`src/rtl/cpu_types_pkg.sv`:
```
// cpu_types_pkg
// Shared CPU-side types for the memory arbiter: RAM handshake state, arbiter
// FSM state, arbiter owner record and a small tie-break helper.
// No ports (package).
package cpu_types_pkg;

    typedef logic [31:0] word_t;

    // RAM handshake state as presented by the RAM controller
    typedef enum logic [1:0] {
        FREE   = 2'd0,
        BUSY   = 2'd1,
        ACCESS = 2'd2,
        ERROR  = 2'd3
    } ramstate_t;

    // Arbiter FSM state, kept as plain constants so older code can compare
    // against raw bit values
    typedef logic [0:0] arbstate_t;
    localparam arbstate_t IDLE = 1'b0;
    localparam arbstate_t XFER = 1'b1;

    // Grant owner: isd=1 for a dcache, core selects core 0/1
    typedef struct packed {
        logic isd;
        logic core;
    } arbowner_t;

    localparam arbowner_t OWNER_D0 = '{isd: 1'b1, core: 1'b0};

    // Core chosen within one requester class: round-robin pointer on a tie,
    // otherwise the only requesting core
    function automatic logic pick_core(input logic [1:0] req, input logic rr);
        logic core_v;
        if (req == 2'b11) begin
            core_v = rr;
        end else begin
            core_v = req[1];
        end
        return core_v;
    endfunction

endpackage

```
`src/rtl/mem_arb_select.sv`:
```
// mem_arb_select
// Combinational grant selection for the memory arbiter.
// Ports:
//   iREN[1:0]  icache read requests, bit = core
//   dREN[1:0]  dcache read requests
//   dWEN[1:0]  dcache write requests
//   rr         round-robin core pointer used on a tie within a class
//   owner      selected owner (type + core), valid only when valid=1
//   valid      at least one request is pending
module mem_arb_select
    import cpu_types_pkg::*;
(
    input  logic [1:0] iREN,
    input  logic [1:0] dREN,
    input  logic [1:0] dWEN,
    input  logic       rr,
    output arbowner_t  owner,
    output logic       valid
);

    logic [1:0] dreq_s;

    assign dreq_s = dREN | dWEN;

    // Any dcache request beats any icache request; core tie broken by rr
    always_comb begin
        valid = (|dreq_s) | (|iREN);
        if (|dreq_s) begin
            owner = '{isd: 1'b1, core: pick_core(dreq_s, rr)};
        end else if (|iREN) begin
            owner = '{isd: 1'b0, core: pick_core(iREN, rr)};
        end else begin
            owner = OWNER_D0;
        end
    end

endmodule

```
`src/rtl/memory_arbiter.sv`:
```
// memory_arbiter
// Shares the single RAM port between icache0/1 and dcache0/1. One requester
// is granted at a time; a dcache grant is held for a whole BLK_WORDS block.
// Optional feature: define MEMARB_ROUND_ROBIN_EN to alternate cores on ties;
// when undefined core 0 always wins a tie within a class.
// Ports:
//   CLK, nRST          clock (rising edge), async active-low reset
//   iREN/dREN/dWEN     per-core requests
//   iaddr/daddr/dstore per-core addresses and dcache write data
//   iwait/dwait        per-core stalls (1 = stall)
//   iload/dload        read data to caches (straight from ramload)
//   ramREN/ramWEN/ramaddr/ramstore  RAM request (combinational from owner)
//   ramload/ramstate   RAM read data and handshake state
module memory_arbiter
    import cpu_types_pkg::*;
#(
    parameter int BLK_WORDS = 2,
    parameter int ADDR_W    = 32
) (
    input  logic                   CLK,
    input  logic                   nRST,
    input  logic [1:0]             iREN,
    input  logic [1:0]             dREN,
    input  logic [1:0]             dWEN,
    input  logic [1:0][ADDR_W-1:0] iaddr,
    input  logic [1:0][ADDR_W-1:0] daddr,
    input  logic [1:0][ADDR_W-1:0] dstore,
    output logic [1:0]             iwait,
    output logic [1:0]             dwait,
    output logic [ADDR_W-1:0]      iload,
    output logic [ADDR_W-1:0]      dload,
    output logic                   ramREN,
    output logic                   ramWEN,
    output logic [ADDR_W-1:0]      ramaddr,
    output logic [ADDR_W-1:0]      ramstore,
    input  logic [ADDR_W-1:0]      ramload,
    input  logic [1:0]             ramstate
);

    localparam int CNT_W = $clog2(BLK_WORDS) + 1;

    arbstate_t  state_q, state_d;
    arbowner_t  owner_q, owner_d;
    logic [CNT_W-1:0] cnt_q, cnt_d;
    logic       rr_q, rr_d;

    arbowner_t  sel_owner_s;
    logic       sel_valid_s;
    logic       owner_req_s;
    logic       access_s;
    logic       rr_next_s;
    logic [CNT_W-1:0] cnt_inc_s;
    logic       blk_done_s;

    mem_arb_select u_select (
        .iREN  (iREN),
        .dREN  (dREN),
        .dWEN  (dWEN),
        .rr    (rr_q),
        .owner (sel_owner_s),
        .valid (sel_valid_s)
    );

    // Live request of the current owner; a drop ends the grant early
    assign owner_req_s = owner_q.isd ? (dREN[owner_q.core] | dWEN[owner_q.core])
                                     : iREN[owner_q.core];
    assign access_s    = (state_q == XFER) && owner_req_s && (ramstate == ACCESS);
    assign cnt_inc_s   = cnt_q + CNT_W'(1);
    assign blk_done_s  = (cnt_inc_s == CNT_W'(BLK_WORDS));

`ifdef MEMARB_ROUND_ROBIN_EN
    assign rr_next_s = ~owner_q.core;
`else
    assign rr_next_s = 1'b0;
`endif

    assign iload = ramload;
    assign dload = ramload;

    // RAM request and stalls, driven from the owner's live signals
    always_comb begin
        ramREN   = 1'b0;
        ramWEN   = 1'b0;
        ramaddr  = '0;
        ramstore = '0;
        iwait    = 2'b11;
        dwait    = 2'b11;
        if (state_q == XFER) begin
            if (owner_q.isd) begin
                ramaddr  = daddr[owner_q.core];
                ramstore = dstore[owner_q.core];
                // a write wins when both read and write are raised
                ramWEN   = dWEN[owner_q.core];
                ramREN   = dREN[owner_q.core] & ~dWEN[owner_q.core];
                if (access_s) begin
                    dwait[owner_q.core] = 1'b0;
                end else begin
                    dwait[owner_q.core] = 1'b1;
                end
            end else begin
                ramaddr = iaddr[owner_q.core];
                ramREN  = iREN[owner_q.core];
                if (access_s) begin
                    iwait[owner_q.core] = 1'b0;
                end else begin
                    iwait[owner_q.core] = 1'b1;
                end
            end
        end else begin
            ramREN = 1'b0;
            ramWEN = 1'b0;
        end
    end

    // Grant FSM next state: grant in IDLE, hold through XFER until release
    always_comb begin
        state_d = state_q;
        owner_d = owner_q;
        cnt_d   = cnt_q;
        rr_d    = rr_q;
        case (state_q)
            IDLE: begin
                if (sel_valid_s) begin
                    owner_d = sel_owner_s;
                    cnt_d   = '0;
                    state_d = XFER;
                end else begin
                    state_d = IDLE;
                end
            end
            XFER: begin
                if (!owner_req_s) begin
                    state_d = IDLE;
                    rr_d    = rr_next_s;
                end else if (access_s) begin
                    cnt_d = cnt_inc_s;
                    // icache moves one word; dcache holds for a whole block
                    if (!owner_q.isd || blk_done_s) begin
                        state_d = IDLE;
                        rr_d    = rr_next_s;
                    end else begin
                        state_d = XFER;
                    end
                end else begin
                    state_d = XFER;
                end
            end
            default: begin
                state_d = IDLE;
                cnt_d   = '0;
            end
        endcase
    end

    // State registers with asynchronous reset
    always_ff @(posedge CLK or negedge nRST) begin
        if (!nRST) begin
            state_q <= IDLE;
            owner_q <= OWNER_D0;
            cnt_q   <= '0;
            rr_q    <= 1'b0;
        end else begin
            state_q <= state_d;
            owner_q <= owner_d;
            cnt_q   <= cnt_d;
            rr_q    <= rr_d;
        end
    end

endmodule
```
`config.mk`:
```
export PLATFORM = ihp-sg13g2
export DESIGN_NAME = memory_arbiter
export DESIGN_NICKNAME = d
export VERILOG_FILES = /design/src/rtl/cpu_types_pkg.sv /design/src/rtl/mem_arb_select.sv /design/src/rtl/memory_arbiter.sv
export SDC_FILE = /design/constraint.sdc
export NUM_CORES = 1
export LEC_CHECK = 0
export ABC_AREA = 1
export BUFFER_PORTS_ARGS = -buffer_cell sg13g2_buf_4
export CORE_AREA = 18 18 128 131
export DETAILED_ROUTE_END_ITERATION = 7
export DIE_AREA = 0 0 146 149
export GPL_ROUTABILITY_DRIVEN = 0
export PLACE_DENSITY = 0.83
export SLEW_MARGIN = 15
export SYNTH_ARGS = -nofsm -noshare
export SYNTH_HDL_FRONTEND = slang
export SYNTH_SLANG_ARGS = --single-unit
```
`constraint.sdc`:
```
create_clock -name CLK -period 1.1 [get_ports CLK]
set_input_delay 0.22 -clock CLK [delete_from_list [all_inputs] [get_ports CLK]]
set_output_delay 0.22 -clock CLK [all_outputs]
set_load 0.01 [all_outputs]
```
---- Yosys cells after proc, flatten, opt, wreduce, memory -nomap -nowiden ----
Cells that the tools add are included.
storage, ports and cells
  register bits ........................... 6
  input bits .............................. 234
cells by class
  add/sub/neg operators ................... 1
  magnitude comparators ................... 2
  eq/ne operators ......................... 9
  muxes and demuxes ....................... 44
  bitwise logic cells ..................... 7
  reductions and logical operators ........ 10
operators with widths
  kind                                                 number
  2-to-1 mux 32 bit                                    10
  2-to-1 mux 1 bit                                     21
  2-to-1 mux 2 bit                                     10
  == test 2 bit (second input constant)                4
  != test 2 x 1 -> 1 bit (second input constant)       4
  AND reduction 3 bit                                  2
  one-hot mux 2 bit (2 select lines)                   1
  OR reduction 2 bit                                   2
  logical AND 1 bit                                    3
  adder 2 x 1 -> 2 bit (second input constant)         1
  < comparator 1 x 2 -> 1 bit (second input constant)  1
  != test 2 bit (second input constant)                1
  inverter 1 bit                                       2
  inverter 2 bit                                       1
  OR 1 bit                                             2
  OR 2 bit                                             1
  one-hot mux 1 bit (2 select lines)                   1
  AND reduction 2 bit                                  1
  bitwise AND 1 bit                                    1
  demux 1 bit (select 1 bit)                           1
  >= comparator 1 bit (second input constant)          1
  zero test 1 bit                                      1
  logical OR 1 bit                                     1

---- Logic depth before layout (Yosys ltp) ----
Gate-level depths: netlist (run 1).
  depth in word-level cells ............... 9
  gate-level depth with buffers ........... 10
  gate-level depth less buffers ........... 10

---- By module ----
From an unflattened synthesis (run 1), not the netlist that was laid out.
second synthesis, totals
  cells, all modules ...................... 473
  area total of the unflattened synthesis .. 4098.7 um2
modules (own cells, without submodules)
  module          instances  cells each  area an instance (um2)  seq. area each (um2)
  memory_arbiter  1          456         3971.7                  244.9
  mem_arb_select  1          17          127.0                   0.0

---- Least setup slack after synthesis (run 1) ----
Ideal clock, no wire load.
  path type ............................... reg2out
  start ................................... reg state_q
  end ..................................... out dwait[0]
  data arrival time ....................... 757 ps
  slack ................................... 123 ps
  cell stages (with the launch flop) ...... 9
  buffers on the path ..................... 1
  cells stage by stage .................... dfrbpq_1 -> inv_4 -> nor2_1 -> buf_2 -> nand2_1 -> nand2_2 -> nand2_2 -> inv_4 -> nand3_1
on the way
  longest elaborated chain between the ends .. 5
ends and longest elaborated chain
  item                             RTL line               source
  start: declaration               memory_arbiter.sv:42   arbstate_t state_q, state_d;
  start signal: assignment         memory_arbiter.sv:163  state_q <= state_d;
  logical AND 1 bit (2 in series)  memory_arbiter.sv:67   assign access_s = (state_q == XFER) && owner_req_s && (ramstate == ACCESS);
  2-to-1 mux 2 bit                 memory_arbiter.sv:95   if (access_s) begin
  2-to-1 mux 2 bit                 memory_arbiter.sv:89   if (owner_q.isd) begin
  2-to-1 mux 2 bit *               memory_arbiter.sv:88   if (state_q == XFER) begin
  end: declaration                 memory_arbiter.sv:29   output logic [1:0] dwait,
Every way passes the cells marked *; elsewhere a longest branch is shown, timed or not.

---- Worst setup path in the final report (run 1) ----
  start ................................... reg state_q
  end ..................................... out ramstore[24]
on the way
  longest elaborated chain between the ends .. 1
ends and longest elaborated chain
  item               RTL line              source
  2-to-1 mux 32 bit  memory_arbiter.sv:88
  end: declaration   memory_arbiter.sv:35  output logic [ADDR_W-1:0] ramstore,
Every way passes these cells.

==> results.txt, run 1 <==
Tcrit/Tclk final: 117%
Final hold slack: 0.257 ns
N_diodes: 0
Mux contribution to synthesized area: 0%
Post-synthesis compound-gate area fraction: 33.4%
Max-fanout violation count: 0
Ports: 368
Initial antenna violation count: 0
Post-synthesis simple-gate area fraction: 33.1%
Cts bufs inserted: 3
Sequential area share after synthesis: 6.13%
Vias per cell: 5.41
Setup TNS: -9.94 ns
Warnings from Yosys: 1
Fmax: 777 MHz
Metal4 Track Usage GR: 0.547%
Cts hold-fix bufs: 0
Final nets: 959
Critical Path Start: state_q
Slew Limit Fails: 0
Clock sinks: 5
Synth Instances: 459
Power Total: 8.23 mW
Core area: 12,000 µm²
CTS root buffer: buf_4
Fin. Hold Viols: 0
Buffers on Ports: 271
Worst min-delay path class: in2async
Unrepaired setup endpoints after global routing: true
Post-Syn Area: 4000 µm²
Mapped Avg Cell Area: 8.71 µm²
Setup Skew: 0.00362 ns
Drt drc: 0
Final ANT Viol Nets: 0
Metal4 wire length: 920 µm
Tap Count: 0
Total number of vias: 3,914
Worst Path Arrival: 1.07 ns
# rows: 29
Gr usage total: 11.9%
H-tree depth: 1
Most common library cell in the layout ignoring fill and taps: buf_4
Hpwl dp: 17,500 µm
Worst Setup Slack, final: -0.187 ns
Status: finished, violations left
Die H: 149 µm
Max rail drop VDD: 0.0246 V
Max-Cap Viols: 0
Register bit total from synthesis: 5
Clk buf depth: 2
Die Width: 146 µm
P&R area growth vs syn: 128%
Vias in the first global route: 3,824
XOR/XNOR Fraction of Synth Area: 0.363%
1st-iter DRT viols: 340
Remaining global-route overflow: 0
Largest family of logic cells by synthesized area: compound AO/OA/AOI/OAI gates
CTS tree: built
Syn_nets: 693
WP data required: 0.88 ns
Share of cells above drive strength 1: 50.3%
Type of the worst setup path: reg2out
Pwr Density: 902 nW/µm²
Most used routing layer: Metal2
Yosys cell types: 18
Metal3 global-route usage: 18.1%
Setup crit end kind: output pin
Initial cell density of the core: 33.3%
Failing checks: negative setup slack
DRT Pass-1 Iters: 4
Worst-path clk slew: 0.03 ns
Routed length per instance: 29.0 µm
Metal3 WL: 9100 µm
Metal2 Use GR: 31.0%
Worst-skew pair later-pin latency: 0.16 ns
Pin count of the biggest net entering global routing: 9
Die area: 21,800 µm²
Metal2 WL: 11,000 µm
Final setup violation count: 70
Slew HR: 88.3%
Final wirelength: 21,000 µm
Worst Setup Start Kind: flop
Leakage Power: 309 nW
Commonest non-fill, non-tap cells in the layout: buf_4 (276), o21ai_1 (87), nand2b_1 (65)
Actual slew at the worst max-slew pin: 0.294 ns
Worst r2r src: owner_q[0]
CP Max Fanout: 8
First-pass GRT wire length: 28,700 µm
Final min period: 1.29 ns
## critical path: stages, from the launching register on
cell      delay (ns)
dfrbpq_2        0.20
inv_4           0.03
nor2_2          0.12
buf_8           0.13
buf_8           0.08
buf_16          0.07
o21ai_1         0.07
a21oi_2         0.11
buf_8           0.10
## cells by family after synthesis
| family | Yosys count |
|---|---|
| compound gates | 147 |
| xor+xnor | 1 |
| buf+inv | 154 |
| flops | 5 |
| simple gates | 152 |
## what timing repair did
| item | CTS | global route |
|---|---|---|
| hold endpoints to repair | 0 | 0 |
| setup endpoints to repair | 70 | 70 |
| setup buffers | 14 | 7 |
| pin swaps | 35 | 33 |
| resized for setup | 95 | 25 |
## registers in the layout, indices dropped and copies added, names as in the netlist
register and count:
owner_q 2, cnt_q 2, state_q 1
## worst paths after layout
| check | to | slack, ns | cells past startpoint |
|---|---|---|---|
| max | ramstore[24] | -0.19 | 8 |
| min in group CLK | owner_q[0] | 0.31 | 4 |
| max in group asynchronous | owner_q[1] | 0.82 | 1 |
| min | owner_q[0] | 0.26 | 1 |
| max reg2reg | cnt_q[0] | 0.03 | 12 |
| min reg2reg | cnt_q[1] | 0.32 | 2 |
## metrics by stage
step	setup slack [ns]	std cells	utilization [%]	cell area, µm²
2_1_floorplan	0.123	459	-	4000
3_3_place_gp	-0.0332	703	66.2	7950
3_5_place_dp	-0.109	704	66.3	7950
4_1_cts	-0.163	721	73.3	8790
5_1_grt	-0.260	724	76.1	9130
6_report	-0.187	724	76.1	9130
## synth_stat cells, drive strengths merged
cell / number / area (µm²)
buf: 97 / 755
o21ai: 87 / 789
nand2b: 65 / 590
xor2: 1 / 14.5
a21oi: 59 / 535
dfrbpq: 5 / 245
nor2: 23 / 171
nor2b: 2 / 18.1
inv: 57 / 323
nand3: 41 / 372
a22oi: 1 / 10.8
nand2: 21 / 174
## cell type report
type | count | area [µm²]
clock buffer | 3 | 43.5
clock inverter | 1 | 5.44
fill | 518 | 2870
inverter | 57 | 330
multi-input combinational | 300 | 2760
sequential | 5 | 250
timing repair buffer | 358 | 5740
## layer usage
layer | share of wire (%) | vias to the layer above
Metal4 | 4.4 | 4
Metal5 | 0.014 | -
Metal2 | 52 | 1786
Metal1 | - | 1956
Metal3 | 43 | 168
## power by group
part	internal [mW]	switching, mW
clock	0.102	0.0550
sequential	0.365	0.0518
combinational	4.44	3.22
total	4.91	3.32
No activity file was read; power rests on OpenSTA's default activity.
==> run 2: changes to the inputs <==
Settings changed: CORE_AREA 18 18 128 131 to 20 20 130 133, DIE_AREA 0 0 146 149 to 0 0 150 153.
==> run 2 against run 1 <==
The run still ends with negative setup slack unresolved. Highest routed layer is now Metal4. Worst hold slack improved by 0.0051 ns. Clock power barely moved. Non-clock buffer count rose by 4.
==> results.txt, run 2 (same netlist as run 1, synthesis figures left out) <==
Routed length per instance: 28.5 µm (-1.7%)
Actual slew at the worst max-slew pin: 0.264 ns (-0.0306 ns)
Fmax: 788 MHz (+1.4%)
Initial cell density of the core: 33.3% (unchanged)
Final nets: 963 (+0.42%)
Worst-path clk slew: 0.03 ns (about the same)
Largest regs: cnt_q: 2 flops, owner_q: 2 flops, state_q: 1 flops
Initial antenna violation count: 0 (unchanged)
CTS tree: built
Worst Setup Start Kind: flop
First-pass GRT wire length: 29,700 µm (+3.5%)
Drt drc: 0 (unchanged)
P_sw: 3.23 mW (-2.7%)
Share of cells above drive strength 1: 50.0% (-0.28 points)
Crit-path most repeated cell: nand2_2
P&R area growth vs syn: 125%
Status: finished, violations left
Metal4 wire length: 564 µm (-39%)
Inst Count DP: 713 (+1.3%)
Metal2 WL: 10,800 µm (-2.0%)
Final wirelength: 20,800 µm (-1.2%)
Slew HR: 89.5% (+1.2 points)
Setup crit end kind: output pin
Most common library cell in the layout ignoring fill and taps: buf_4
Ports: 368 (unchanged)
Vias in the first global route: 3,886 (+1.6%)
Logic pwr share: 92.7% (-0.3 points)
Crit-path slowest cell: dfrbpq_2
Max rail drop VDD: 0.0194 V (-21%)
Worst-skew pair later-pin latency: 0.16 ns (about the same)
Gr usage total: 11.7% (-0.25 points)
Max-Cap Viols: 0 (unchanged)
Slew Limit Fails: 0 (unchanged)
Reg2reg setup slack: 0.04 ns (about the same)
Post-Place Setup Slack: -0.342 ns (-0.233 ns)
Metal3 WL: 9430 µm (+3.6%)
CP Max Fanout: 6 (-2)
WP data required: 0.88 ns (about the same)
Commonest non-fill, non-tap cells in the layout: buf_4 (275), o21ai_1 (87), nand2b_1 (65)
Pwr Density: 884 nW/µm² (-1.9%)
Max-fanout violation count: 0 (unchanged)
Multi-input gate area in the final layout: 2760 µm² (+0.20%)
Die area: 23,000 µm² (+5.5%)
Crit-path cells: inv_4, nand2_1, nand3_1, nand2_2, nand2_2, nand2_2, nand2_2, inv_4, nand3_1, buf_4
Worst Path Arrival: 1.05 ns (-0.02 ns)
Layout Cells excl Fill: 728 (+0.55%)
Cts bufs inserted: 3 (unchanged)
Fin. Hold Viols: 0 (unchanged)
Failing checks: negative setup slack
Buffers on Ports: 271 (unchanged)
Leakage Power: 308 nW (-0.29%)
Tap Count: 0 (unchanged)
N_diodes: 0 (unchanged)
# rows: 29 (unchanged)
DR top layer: Metal4
1st-iter DRT viols: 189 (-44%)
CTS root buffer: buf_4
Clock sinks: 5 (unchanged)
Remaining global-route overflow: 0 (unchanged)
DP Area: 8090 µm² (+1.8%)
Total number of vias: 3,818 (-2.5%)
Reg power frac: 5.3% (+0.2 points)
Clock share of power: 2.0% (about the same)
Power Total: 7.97 mW (-3.2%)
Post-Route Utilization: 75.1% (-0.97 points)
Type of the worst setup path: reg2out
H-tree depth: 1 (unchanged)
Design Area, Final: 9010 µm² (-1.3%)
Final setup violation count: 69 (-1.4%)
Sw Share: 40.6% (+0.21 points)
Pin count of the biggest net entering global routing: 9 (unchanged)
Worst min-delay path class: in2async
Core area: 12,000 µm² (unchanged)
Register area: 250 µm² (unchanged)
DRT Pass-1 Iters: 4 (unchanged)
Power Internal: 4.74 mW (-3.5%)
Clk buf depth: 2 (unchanged)
Fill cells: 547 (+5.6%)
Die Width: 150 µm (+2.7%)
Unrepaired setup endpoints after global routing: true
Setup Skew: 0.00190 ns (-0.00172 ns)
Max incr delay on CP: 0.21 ns (about the same)
Worst Setup Slack, final: -0.168 ns (+0.0183 ns)
Cts hold-fix bufs: 0 (unchanged)
Hpwl dp: 17,800 µm (+1.3%)
Final ANT Viol Nets: 0 (unchanged)
Final min period: 1.27 ns (-0.0183 ns)
Vias per cell: 5.24 (-3.0%)
Tcrit/Tclk final: 115% (-1.7 points)
Die H: 153 µm (+2.7%)
## run 2: cell count changes in the layout (fill, tap and decap cells not counted), sizes merged
cell / previous run / this run
buf: 361 / 365
## run 2: worst max-delay path, delay by kind of cell, from the launching register on
family	cells	cell delay (ns)
buffers and inverters	3	0.21
DFF	1	0.21
and+or+nand+nor	7	0.47
## run 2: worst paths after layout
kind | start | end | depth (start not counted)
min in group CLK | dREN[1] | owner_q[1] | 4
worst max-delay path | owner_q[0] | iwait[1] | 10
max in group asynchronous | nRST | owner_q[0] | 1
worst min-delay path | nRST | cnt_q[1] | 1
worst min register to register | cnt_q[0] | cnt_q[0] | 2
worst max register to register | owner_q[0] | cnt_q[1] | 12
## run 2: through the flow
step	setup TNS (ns)	hold WS, ns
after floorplan	0	0.290
after global placement	-0.0139	0.301
after detailed placement	-2.42	0.308
after CTS	-5.11	0.256
after global routing	-10.37	0.258
final	-5.80	0.263
## run 2: cell type report
type                       instances  share of cell area (%)
timing repair buffer             362                    62.3
multi-input combinational        300                    30.6
inverter                          57                    3.72
sequential                         5                    2.78
clock buffer                       3                   0.483
clock inverter                     1                  0.0604
## run 2: metal layers
metal	track usage, %	up-vias
Metal1	-	1962
Metal2	28.8	1743
Metal3	18.5	113
Metal4	0.533	0
Metal5	0	-
## run 2: repair_timing
| item | 4_1_cts | 5_1_grt |
|---|---|---|
| gates resized for setup | 81 | 20 |
| pin swaps | 20 | 11 |
| setup endpoints to repair | 70 | 73 |
| cloned | 0 | 0 |
| setup buffers | 11 | 4 |
## run 2: power groups by stage
stage | Clock (mW) | Sequential (mW) | Combinational [mW]
global placement | 0 | 0.402 | 5.65
finish | 0.159 | 0.423 | 7.39
detailed placement | 0 | 0.408 | 5.76
CTS | 0.160 | 0.421 | 7.12
floorplan | 0 | 0.402 | 2.47
global route | 0.174 | 0.431 | 7.88
